`src/rtl/beep_arbiter.sv`:
```
// beep_arbiter: arbitrates stopwatch tick, hourly chime and alarm onto one 500 Hz buzzer.
// Define BEEP_SNOOZE_EN to make ack in ALARM snooze instead of stopping the alarm.
module beep_arbiter #(
  parameter int CHIME_SEC  = 5,
  parameter int ALARM_SEC  = 30,
  parameter int SNOOZE_SEC = 60,
  parameter int TICK_MS    = 50
) (
  input  logic       clk_1khz,
  input  logic       switch_clr,
  input  logic       req_chime,
  input  logic       req_alarm,
  input  logic       req_tick,
  input  logic       ack,
  input  logic       debug_force,
  output logic       beep,
  output logic       busy,
  output logic [1:0] active_src
);
  typedef enum logic [2:0] {
    IDLE, TICK, CHIME, ALARM
`ifdef BEEP_SNOOZE_EN
    , SNOOZE
`endif
  } state_e;
  localparam logic [9:0] TICK_N     = 10'(TICK_MS);
  localparam logic [7:0] CHIME_END  = 8'(CHIME_SEC - 1);
  localparam logic [7:0] ALARM_END  = 8'(ALARM_SEC - 1);
  localparam logic [7:0] SNOOZE_END = 8'(SNOOZE_SEC - 1);
  state_e state_q, state_d;
  logic [9:0] ms_q, ms_d;
  logic [7:0] sec_q, sec_d, sec_lim;
  logic [1:0] src_q;
  logic tone_q, pend_q, pend_d, alarm_q, beep_q, busy_q;
  logic restart, gate, enter, ms_end, sec_done, alarm_rise;

  assign alarm_rise = req_alarm & ~alarm_q;
  assign ms_end     = ms_q == 10'd999;
  assign sec_lim    = state_q == CHIME ? CHIME_END : state_q == ALARM ? ALARM_END : SNOOZE_END;
  assign sec_done   = ms_end && sec_q == sec_lim;
  // Any state change or chime restart counts as an entry and zeroes both counters.
  assign enter      = restart || state_d != state_q;
  assign ms_d       = enter || ms_end ? '0 : ms_q + 10'd1;
  assign sec_d      = enter ? '0 : sec_q + {7'd0, ms_end};
  assign beep       = beep_q;
  assign busy       = busy_q;
  assign active_src = src_q;

  always_comb begin
    state_d = state_q;
    pend_d  = pend_q;
    restart = 1'b0;
    gate    = 1'b0;
    case (state_q)
      IDLE:
        if (alarm_rise) begin
          state_d = ALARM;
          pend_d  = pend_q | req_chime;
        end else if (req_chime || pend_q) begin
          state_d = CHIME;
          pend_d  = 1'b0;
        end else if (req_tick) state_d = TICK;
      TICK: begin
        gate = ms_q < TICK_N;
        if (alarm_rise) begin
          state_d = ALARM;
          pend_d  = pend_q | req_chime;
        end else if (req_chime) state_d = CHIME;
        else if (ms_q == TICK_N - 10'd1) state_d = IDLE;
      end
      CHIME: begin
        gate = ms_q < 10'd100 || (ms_q >= 10'd200 && ms_q < 10'd300) || (ms_q >= 10'd400 && ms_q < 10'd500);
        if (alarm_rise) begin
          state_d = ALARM;
          pend_d  = 1'b1;
        end else if (req_chime) restart = 1'b1;
        else if (sec_done) state_d = IDLE;
      end
      ALARM: begin
        gate   = ms_q < 10'd500;
        pend_d = pend_q | req_chime;
        if (!req_alarm || sec_done) state_d = IDLE;
        else if (ack)
`ifdef BEEP_SNOOZE_EN
          state_d = SNOOZE;
`else
          state_d = IDLE;
`endif
      end
`ifdef BEEP_SNOOZE_EN
      SNOOZE: begin
        pend_d = pend_q | req_chime;
        if (!req_alarm) state_d = IDLE;
        else if (sec_done) state_d = ALARM;
      end
`endif
      default: state_d = IDLE;
    endcase
  end

  always_ff @(posedge clk_1khz or negedge switch_clr)
    if (!switch_clr) begin
      state_q <= IDLE;
      ms_q    <= '0;
      sec_q   <= '0;
      tone_q  <= 1'b0;
      pend_q  <= 1'b0;
      alarm_q <= 1'b0;
      beep_q  <= 1'b0;
      busy_q  <= 1'b0;
      src_q   <= 2'd0;
    end else begin
      state_q <= state_d;
      ms_q    <= ms_d;
      sec_q   <= sec_d;
      tone_q  <= ~tone_q;
      pend_q  <= pend_d;
      alarm_q <= req_alarm;
      beep_q  <= tone_q & (gate | debug_force);
      busy_q  <= state_d != IDLE;
      src_q   <= state_d == ALARM ? 2'd3 : state_d == CHIME ? 2'd2 : state_d == TICK ? 2'd1 : 2'd0;
    end
endmodule

```
`config.mk`:
```
export PLATFORM = ihp-sg13g2
export DESIGN_NAME = beep_arbiter
export DESIGN_NICKNAME = d
export VERILOG_FILES = /design/src/rtl/beep_arbiter.sv
export SDC_FILE = /design/constraint.sdc
export NUM_CORES = 1
export LEC_CHECK = 0
export ABC_AREA = 0
export BUFFER_PORTS_ARGS = -buffer_cell sg13g2_buf_2
export CELL_PAD_IN_SITES_DETAIL_PLACEMENT = 1
export CELL_PAD_IN_SITES_GLOBAL_PLACEMENT = 2
export CORE_MARGIN = 24
export CORE_UTILIZATION = 39
export CTS_CLUSTER_SIZE = 6
export DETAILED_ROUTE_END_ITERATION = 6
export HOLD_SLACK_MARGIN = 0.08
export PLACE_DENSITY_LB_ADDON = 0.1
export SYNTH_ARGS = -nofsm -noshare
export SYNTH_HDL_FRONTEND = slang
export SYNTH_SLANG_ARGS = --single-unit
```
`constraint.sdc`:
```
create_clock -name clk_1khz -period 1.5 [get_ports clk_1khz]
set_input_delay 0.075 -clock clk_1khz [delete_from_list [all_inputs] [get_ports clk_1khz]]
set_output_delay 0.075 -clock clk_1khz [all_outputs]
set_load 0.01 [all_outputs]
```
==> results of run 1 <==
layer usage:
| layer | vias up | track usage, % | wire [µm] |
|---|---|---|---|
| Metal5 | - | 0 | 0 |
| Metal3 | 9 | 7.22 | 2440 |
| Metal4 | 0 | 0 | 25 |
| Metal1 | 705 | - | - |
| Metal2 | 610 | 10.4 | 2780 |
how the worst min path moves through the flow:
| stage | cells after the start | end | slack (ps) | from |
|---|---|---|---|---|
| global route | 1 | sec_q[3] | 110 | switch_clr |
| global placement | 1 | alarm_q | 190 | req_alarm |
| CTS | 1 | active_src[1] | 110 | switch_clr |
| floorplan | 0 | alarm_q | 110 | req_alarm |
| detailed placement | 1 | alarm_q | 190 | req_alarm |
| finish | 1 | sec_q[3] | 110 | switch_clr |
placed cells by master, fill, tap and decap left out, drive strengths merged, types with 2 or more instances in the layout:
cell type    count
nand4            2
a221oi           4
inv             13
nor2b            8
dfrbpq          25
nand3           11
or2              5
nand2           12
nand2b           6
o21ai           13
xor2             2
a21oi            7
buf             35
xnor2           11
or4              2
and3             2
or3              2
a22oi            2
and2             2
nor3            19
nor2            15
a21o             4
dlygate4sd3      2
nor4             4
area by class of cell:
type	instances	share of cell area, %
clock inverters	3	0.539
flip-flops and latches	25	40.4
clock buffers	5	2.40
inverters	10	1.80
multi-input cells	136	45.1
repair buffers	32	9.76
critical path: stages, from the launching register on:
cell      delay (ps)
dfrbpq_1         260
nand3_1          150
or4_1            240
buf_1            140
or2_1            160
or3_1            140
a221oi_1         130
flip-flops by register name (all words and copies together), names as in the netlist:
register    flops
active_src      1
alarm_q         1
beep            1
busy            1
ms_q           10
pend_q          1
sec_q           8
state_q         1
tone_q          1
repair_timing:
item                                    CTS  global route
endpoints found under the setup margin    0             2
hold buffers                              2             0
setup buffers                             0             3
hold endpoints to repair                  2             0
stage by stage:
step	std cells	power (µW)	cell area [µm²]	utilization [%]
2_1_floorplan	178	1160	2750	-
3_3_place_gp	198	1260	2880	43.4
3_5_place_dp	198	1270	2880	43.4
4_1_cts	208	1550	3000	45.2
5_1_grt	211	1630	3030	45.7
6_report	211	1550	3030	45.7
where the power goes:
group / internal, µW / switching, µW / total, µW
Combinational: 129 / 150 / 280
Sequential: 950 / 39.7 / 990
Clock: 129 / 153 / 282
Total: 1210 / 343 / 1550
logic make-up (layout without fill, tap and decap cells):
group                  Yosys count  after routing  synth area share (%)
flip-flops                      25             25                  44.6
AND/OR/NAND/NOR                 92             92                  30.9
multiplexers                     1              1                 0.661
buffers and inverters           17             50                  5.62
XOR/XNOR                        13             13                  6.87
AO/OA/AOI/OAI                   30             30                  11.4
==> metrics.cfg, run 1 <==
[critical_path]
r2r-end = sec_q[4]
cp-end-kind = register
crit_end = sec_q[4]
critPathArrivalTime_ps = 1410
path_class = register to register
reg2reg_slack_ps = 150
cp-start-kind = register
r2r_start = ms_q[0]
cp_max_fo = 7
startpoint = ms_q[0]
worstRegToRegCells = 6
required_ps = 1550

[global_route]
grt_pass1_wl_mm = 8.73
grt_remaining_overflow = 0
grt_max_degree = 9
track_usage_pct = 4.32
grt_pass1_vias = 1423
antenna_found_initial = 0

[placement]
place_ws_ps = 132
gp_congestion = 0.474
numPortBuffers = 10
hpwl_mm = 4.18

[sta]
setup_violations = 0
tightest_slew_ps = 254
rsz0062_at_grt = false
setup_slack_ps = 148
drv_fanout = 0
finalSetupTns_ps = 0
final_max_slew_viol_count = 0
clock_skew_ps = 3.89
timing.hold.ws_ps = 115
hold_viol = 0
timing.final.crit_period_ps = 1350
period_share_pct = 90.1
fmax_mhz = 740
slew_headroom_pct = 89.9

[detailed_routing]
viasPerCell = 6.27
dr.first_iter.drc_count = 80
firstDrtPassIters = 4
wirelength_mm = 5.25
via_count = 1324
final_antenna_net_count = 0
routedWlPerCell_um = 24.9
drc = 0

[floorplanning]
die_w_um = 132
rows = 21
dieArea_um2 = 17400
core_area_um2 = 6630
initial_core_util_pct = 41.4
die_h_um = 132
design.portCount = 11
nWellTaps = 0

[final_layout]
multiInputGateArea_um2 = 1370
layout-drive-gt1-share_pct = 10.4
final_nets = 217
area_growth_pct = 10.4
fillers = 503
n_antenna_cell = 0
ff_latch_area_um2 = 1220

[synthesis]
syn-cell-area_um2 = 2750
ys_warn_count = 1
yosysMostFrequentCell = dfrbpq_1
postSynthCellCount = 178
synth.distinct_cells = 32
synth.top_cell.area_share_pct = 44.6
synth_commonest_cells = 25 x dfrbpq_1, 19 x nor3_1, 15 x nor2_1, 13 x o21ai_1
synth.avg_cell_area_um2 = 15.4
synthTopCellsByArea = dfrbpq_1 45%, nor3_1 6.3%, xnor2_1 5.8%
syn-num-nets = 185
seq_area_frac_synth_pct = 44.6
ys_ff_latch = 25
synth_flop_cell = dfrbpq_1
synth_area_leader_cell = dfrbpq_1

[cts]
root_buffer = buf_4
cts_sinks = 25
cts_resized = 0
cts_tree = done
cts_made_buffers = 5
clkTransAtPathRegs_ps = 50
clkLatencyLatePin_ps = 190
h-tree-depth = 2
clock_path_buffers = 2

[flow_run]
drv_cap = 0

[pwr]
p_leak_uw = 0.211
p_per_area_nw_per_um2 = 512
ir_worst_vdd_uv = 3240

[outcome]
status = complete, no violations

[min_path]
hold_class = primary input to asynchronous set/reset pin

No activity file was read; power rests on OpenSTA's default activity.
==> run 2, diff against run 1 <==
--- a/config.mk
+++ b/config.mk
@@ -5,12 +5,12 @@
 export SDC_FILE = /design/constraint.sdc
 export NUM_CORES = 1
 export LEC_CHECK = 0
-export ABC_AREA = 0
+export ABC_AREA = 1
 export BUFFER_PORTS_ARGS = -buffer_cell sg13g2_buf_2
 export CELL_PAD_IN_SITES_DETAIL_PLACEMENT = 1
 export CELL_PAD_IN_SITES_GLOBAL_PLACEMENT = 2
 export CORE_MARGIN = 24
-export CORE_UTILIZATION = 39
+export CORE_UTILIZATION = 38
 export CTS_CLUSTER_SIZE = 6
 export DETAILED_ROUTE_END_ITERATION = 6
 export HOLD_SLACK_MARGIN = 0.08
==> metrics.cfg, run 2 <==
[detailed_routing]
via_count = 1363
routedWlPerCell_um = 22.6
viasPerCell = 5.90
final_antenna_net_count = 0
firstDrtPassIters = 4
dr.first_iter.drc_count = 83
drc = 0
wirelength_mm = 5.23

[cts]
cts_made_buffers = 5
clkTransAtPathRegs_ps = 50
cts_sinks = 25
root_buffer = buf_4
clock_path_buffers = 2
h-tree-depth = 2
clkLatencyLatePin_ps = 190
cts_tree = done

[critical_path]
required_ps = 1580
path_cells = nand3_1, nor2_1, nand4_1, nor3_2, nand3_1, xor2_1, nor2_2
cp-start-kind = register
cp-end-kind = register
cp_max_fo = 6
cp_slowest_cell = dfrbpq_1
worst_path_largest_cell_delay_ps = 260
critPathArrivalTime_ps = 1470
path_class = register to register
crit_top_cell = nand3_1

[synthesis]
synth.avg_cell_area_um2 = 13.8
yosysMostFrequentCell = nor2_1
ys_warn_count = 1
synth.mux.area_fraction_pct = 0
synth_commonest_cells = 38 x nor2_1, 29 x nand2_1, 25 x dfrbpq_1, 20 x inv_1, 16 x nand3_1
postSynthCellCount = 197
syn-num-nets = 204
synth.top_cell.area_share_pct = 45.1
synthTopCellsByArea = dfrbpq_1 45%, nor2_1 10%, nand2_1 7.7%
synth.distinct_cells = 22
synth_area_leader_cell = dfrbpq_1
syn-cell-area_um2 = 2720
ys_ff_latch = 25
synth_xor_area_share_pct = 4.81
synthSimpleGateAreaFrac_pct = 38.7
synth-compound-area-share_pct = 6.34
synth_flop_cell = dfrbpq_1
seq_area_frac_synth_pct = 45.1
synth_comb_area_leader = simple AND/OR/NAND/NOR gates

[final_layout]
utilization_pct = 45.8
layout_commonest_cell = nor2_1
mostFrequentLayoutCells = 37 x nor2_1, 29 x nand2_1, 23 x inv_1
fillers = 499
largest_register_ffs = 10
design_area_um2 = 3070
area_growth_pct = 13.0
instances_no_fill = 231
final_nets = 237
largestRegisters = ms_q: 10 flops, sec_q: 8 flops
n_antenna_cell = 0
layout-drive-gt1-share_pct = 19.5
largest-register = ms_q

[sta]
final_max_slew_viol_count = 0
timing.final.crit_period_ps = 1400
setup_violations = 0
hold_viol = 0
drv_fanout = 0
timing.hold.ws_ps = 119
clock_skew_ps = 2.92
period_share_pct = 93.2
slew_headroom_pct = 90.2
fmax_mhz = 715
setup_slack_ps = 102
tightest_slew_ps = 246

[pwr]
ir_worst_vdd_uv = 15800
p_per_area_nw_per_um2 = 596
p_leak_uw = 0.215

[floorplanning]
design.portCount = 11
die_w_um = 133
dieArea_um2 = 17600
rows = 21
nWellTaps = 0
die_h_um = 133
core_area_um2 = 6710
initial_core_util_pct = 40.5

[placement]
gp_congestion = 0.481
detailed_place.area_um2 = 2890
hpwl_mm = 4.12
numPortBuffers = 10
place_ws_ps = 95.7
dp.cells = 216

[global_route]
grt_pass1_vias = 1461
grt_remaining_overflow = 0
grt_max_degree = 9
antenna_found_initial = 0
grt_pass1_wl_mm = 8.47
track_usage_pct = 4.21

[flow_run]
drv_cap = 0

[min_path]
hold_class = primary input to register

[outcome]
status = complete, no violations

==> run 2: changes by cell type after synthesis, moves of 5 or more <==
cell | before | now
nor3_1 | 19 | 4
nand3_1 | 11 | 16
nor2_2 | 0 | 8
nand2_2 | 1 | 6
o21ai_1 | 13 | 4
nand2b_1 | 6 | 1
nand2_1 | 11 | 29
inv_1 | 10 | 20
nor2_1 | 15 | 38
==> run 2: per-layer routing <==
metal	GRT usage, %	wire length (µm)	vias up
Metal5	0	0	-
Metal4	0	63	0
Metal3	6.85	2280	18
Metal2	10.4	2880	624
Metal1	-	-	721
==> run 2: path summary, 6_finish.rpt <==
kind	startpoint	to	slack, ps	cells after the start
setup / recovery	ms_q[7]	sec_q[6]	100	7
hold / removal	ack	state_q[0]	120	4
setup reg to reg	ms_q[7]	sec_q[6]	100	7
hold reg to reg	tone_q	tone_q	250	1
max in group asynchronous	switch_clr	beep	790	3
min in group asynchronous	switch_clr	ms_q[1]	420	2
==> run 2: metrics by stage <==
step           TNS (ps)  power (µW)
3_5_place_dp          0        1550
3_3_place_gp          0        1540
5_1_grt           -19.4        1940
2_1_floorplan         0        1360
4_1_cts               0        1840
6_report              0        1830
==> run 2: power by group <==
| part | internal [µW] | switching, µW |
|---|---|---|
| combinational | 203 | 287 |
| sequential | 1000 | 60.5 |
| clock | 129 | 147 |
| total | 1330 | 495 |
==> run 2: what timing repair did <==
action	4_1_cts	5_1_grt
gates resized for setup	0	6
endpoints found under the hold margin	3	0
setup endpoints to repair	0	10
setup buffers	0	4
hold buffers	3	0
==> run 2: logic make-up (layout without fill, tap and decap cells) <==
logic type / Yosys count / count (layout)
buffers and inverters: 23 / 57
AO/OA/AOI/OAI: 18 / 18
AND/OR/NAND/NOR: 122 / 122
flip-flops: 25 / 25
XOR/XNOR: 9 / 9
==> run 2: layout make-up <==
| type | count | area [µm²] | area share (%) |
|---|---|---|---|
| Clock inverter | 3 | 16.3 | 0.532 |
| Sequential cell | 25 | 1230 | 40.2 |
| Timing Repair Buffer | 26 | 250 | 8.16 |
| Inverter | 23 | 138 | 4.49 |
| Clock buffer | 5 | 72.6 | 2.36 |
| Multi-Input combinational cell | 149 | 1360 | 44.3 |
==> run 2: worst max-delay path: cells and delay by family, from the launching register on <==
| family | cells | cell delay, ps |
|---|---|---|
| flip-flops | 1 | 260 |
| AND/OR/NAND/NOR | 6 | 870 |
| XOR/XNOR | 1 | 140 |
==> run 3, diff against run 2 <==
--- a/config.mk
+++ b/config.mk
@@ -14,6 +14,7 @@
 export CTS_CLUSTER_SIZE = 6
 export DETAILED_ROUTE_END_ITERATION = 6
 export HOLD_SLACK_MARGIN = 0.08
+export MAX_ROUTING_LAYER = Metal4
 export PLACE_DENSITY_LB_ADDON = 0.1
 export SYNTH_ARGS = -nofsm -noshare
 export SYNTH_HDL_FRONTEND = slang
==> metrics.cfg, run 3 (synthesized netlist as in run 2, its figures left out) <==
[final_layout]
layout_commonest_cell = nor2_1
instances_no_fill = 231
largest_register_ffs = 10
area_growth_pct = 13.0
final_nets = 237
largestRegisters = ms_q: 10 flops, sec_q: 8 flops
largest-register = ms_q
mostFrequentLayoutCells = 37 x nor2_1, 29 x nand2_1, 23 x inv_1
n_antenna_cell = 0
layout-drive-gt1-share_pct = 19.5

[outcome]
status = complete, no violations

[cts]
cts_sinks = 25
cts_made_buffers = 5
clkTransAtPathRegs_ps = 50
h-tree-depth = 2
clkLatencyLatePin_ps = 190
cts_tree = done
root_buffer = buf_4
clock_path_buffers = 2

[critical_path]
path_class = register to register
cp-start-kind = register
path_cells = nand3_1, nor2_1, nand4_1, nor3_2, nand3_1, xor2_1, nor2_2
cpLargestDelayFamily = simple AND/OR/NAND/NOR gates
r2r_start = ms_q[7]
startpoint = ms_q[7]
required_ps = 1570
cp-end-kind = register
worst_path_largest_cell_delay_ps = 250
cp_slowest_cell = dfrbpq_1
cp_max_fo = 6
crit_top_cell = nand3_1
critPathArrivalTime_ps = 1470
critPathBufInv = 0

[detailed_routing]
routedWlPerCell_um = 22.5
firstDrtPassIters = 4
final_antenna_net_count = 0
drc = 0
dr.first_iter.drc_count = 47
viasPerCell = 5.91
wirelength_mm = 5.19
via_count = 1366

[placement]
numPortBuffers = 10
hpwl_mm = 4.12
dp.cells = 216
gp_congestion = 0.592

[sta]
timing.final.crit_period_ps = 1400
setup_violations = 0
final_max_slew_viol_count = 0
tightest_slew_ps = 254
hold_viol = 0
finalSetupTns_ps = 0
drv_fanout = 0
period_share_pct = 93.0
slew_headroom_pct = 89.9
fmax_mhz = 717
clock_skew_ps = 2.05

[pwr]
ir_worst_vdd_uv = 15800
p_per_area_nw_per_um2 = 596
p_leak_uw = 0.215

[floorplanning]
initial_core_util_pct = 40.5
die_w_um = 133
dieArea_um2 = 17600
die_h_um = 133
core_area_um2 = 6710
nWellTaps = 0
rows = 21
design.portCount = 11

[min_path]
min-delay-start = ack
hold_class = primary input to register

[global_route]
antenna_found_initial = 0
grt_pass1_vias = 1466
track_usage_pct = 5.79
grt_pass1_wl_mm = 8.47
grt_remaining_overflow = 0
grt_max_degree = 9

[flow_run]
drv_cap = 0

run 3: worst reg2reg max path: stages, from the launching register on:
cell      delay, ps
dfrbpq_1        250
nand3_1         100
nor2_1          140
nand4_1         190
nor3_2          210
nand3_1         190
xor2_1          140
nor2_2           50
run 3: metal layers:
metal / GRT usage [%] / vias up / wire [µm]
Metal5: - / - / 0
Metal4: 0 / 0 / 62
Metal3: 6.91 / 15 / 2300
Metal2: 10.1 / 628 / 2830
Metal1: - / 723 / -
run 3: final timing paths:
check                        endpoint  cells past startpoint  slack [ps]
setup / recovery             sec_q[6]                      7         100
hold / removal             state_q[0]                      4         120
setup reg to reg             sec_q[6]                      7         100
hold reg to reg                tone_q                      1         250
max in group asynchronous        beep                      3         780
min in group asynchronous     ms_q[1]                      2         420
run 3: through the flow:
step / utilization [%] / area [µm²] / total power [µW] / worst slack, ps / hold slack (ps)
2_1_floorplan: - / 2720 / 1360 / 317 / 107
3_3_place_gp: 43.1 / 2890 / 1540 / 157 / 172
3_5_place_dp: 43.1 / 2890 / 1550 / 95.7 / 176
4_1_cts: 45.2 / 3030 / 1840 / 48.2 / 120
5_1_grt: 45.8 / 3070 / 1930 / -13.0 / 132
6_report: 45.8 / 3070 / 1830 / 104 / 120
run 3: final cells by class:
| cell class | instances | area [µm²] |
|---|---|---|
| sequential | 25 | 1230 |
| multi-input combinational | 149 | 1360 |
| inverter | 23 | 138 |
| clock inverter | 3 | 16.3 |
| timing repair buffer | 26 | 250 |
| fill | 499 | 3640 |
| clock buffer | 5 | 72.6 |
run 3: repair_timing:
action,4_1_cts,5_1_grt
setup endpoints to repair,0,10
setup buffers,0,4
hold endpoints to repair,3,0
gates resized for setup,0,6
hold buffers,3,0
run 3: power by group:
part	switching, µW	internal [µW]
Sequential	60.3	1000
Combinational	288	203
Clock	146	129
Total	495	1330
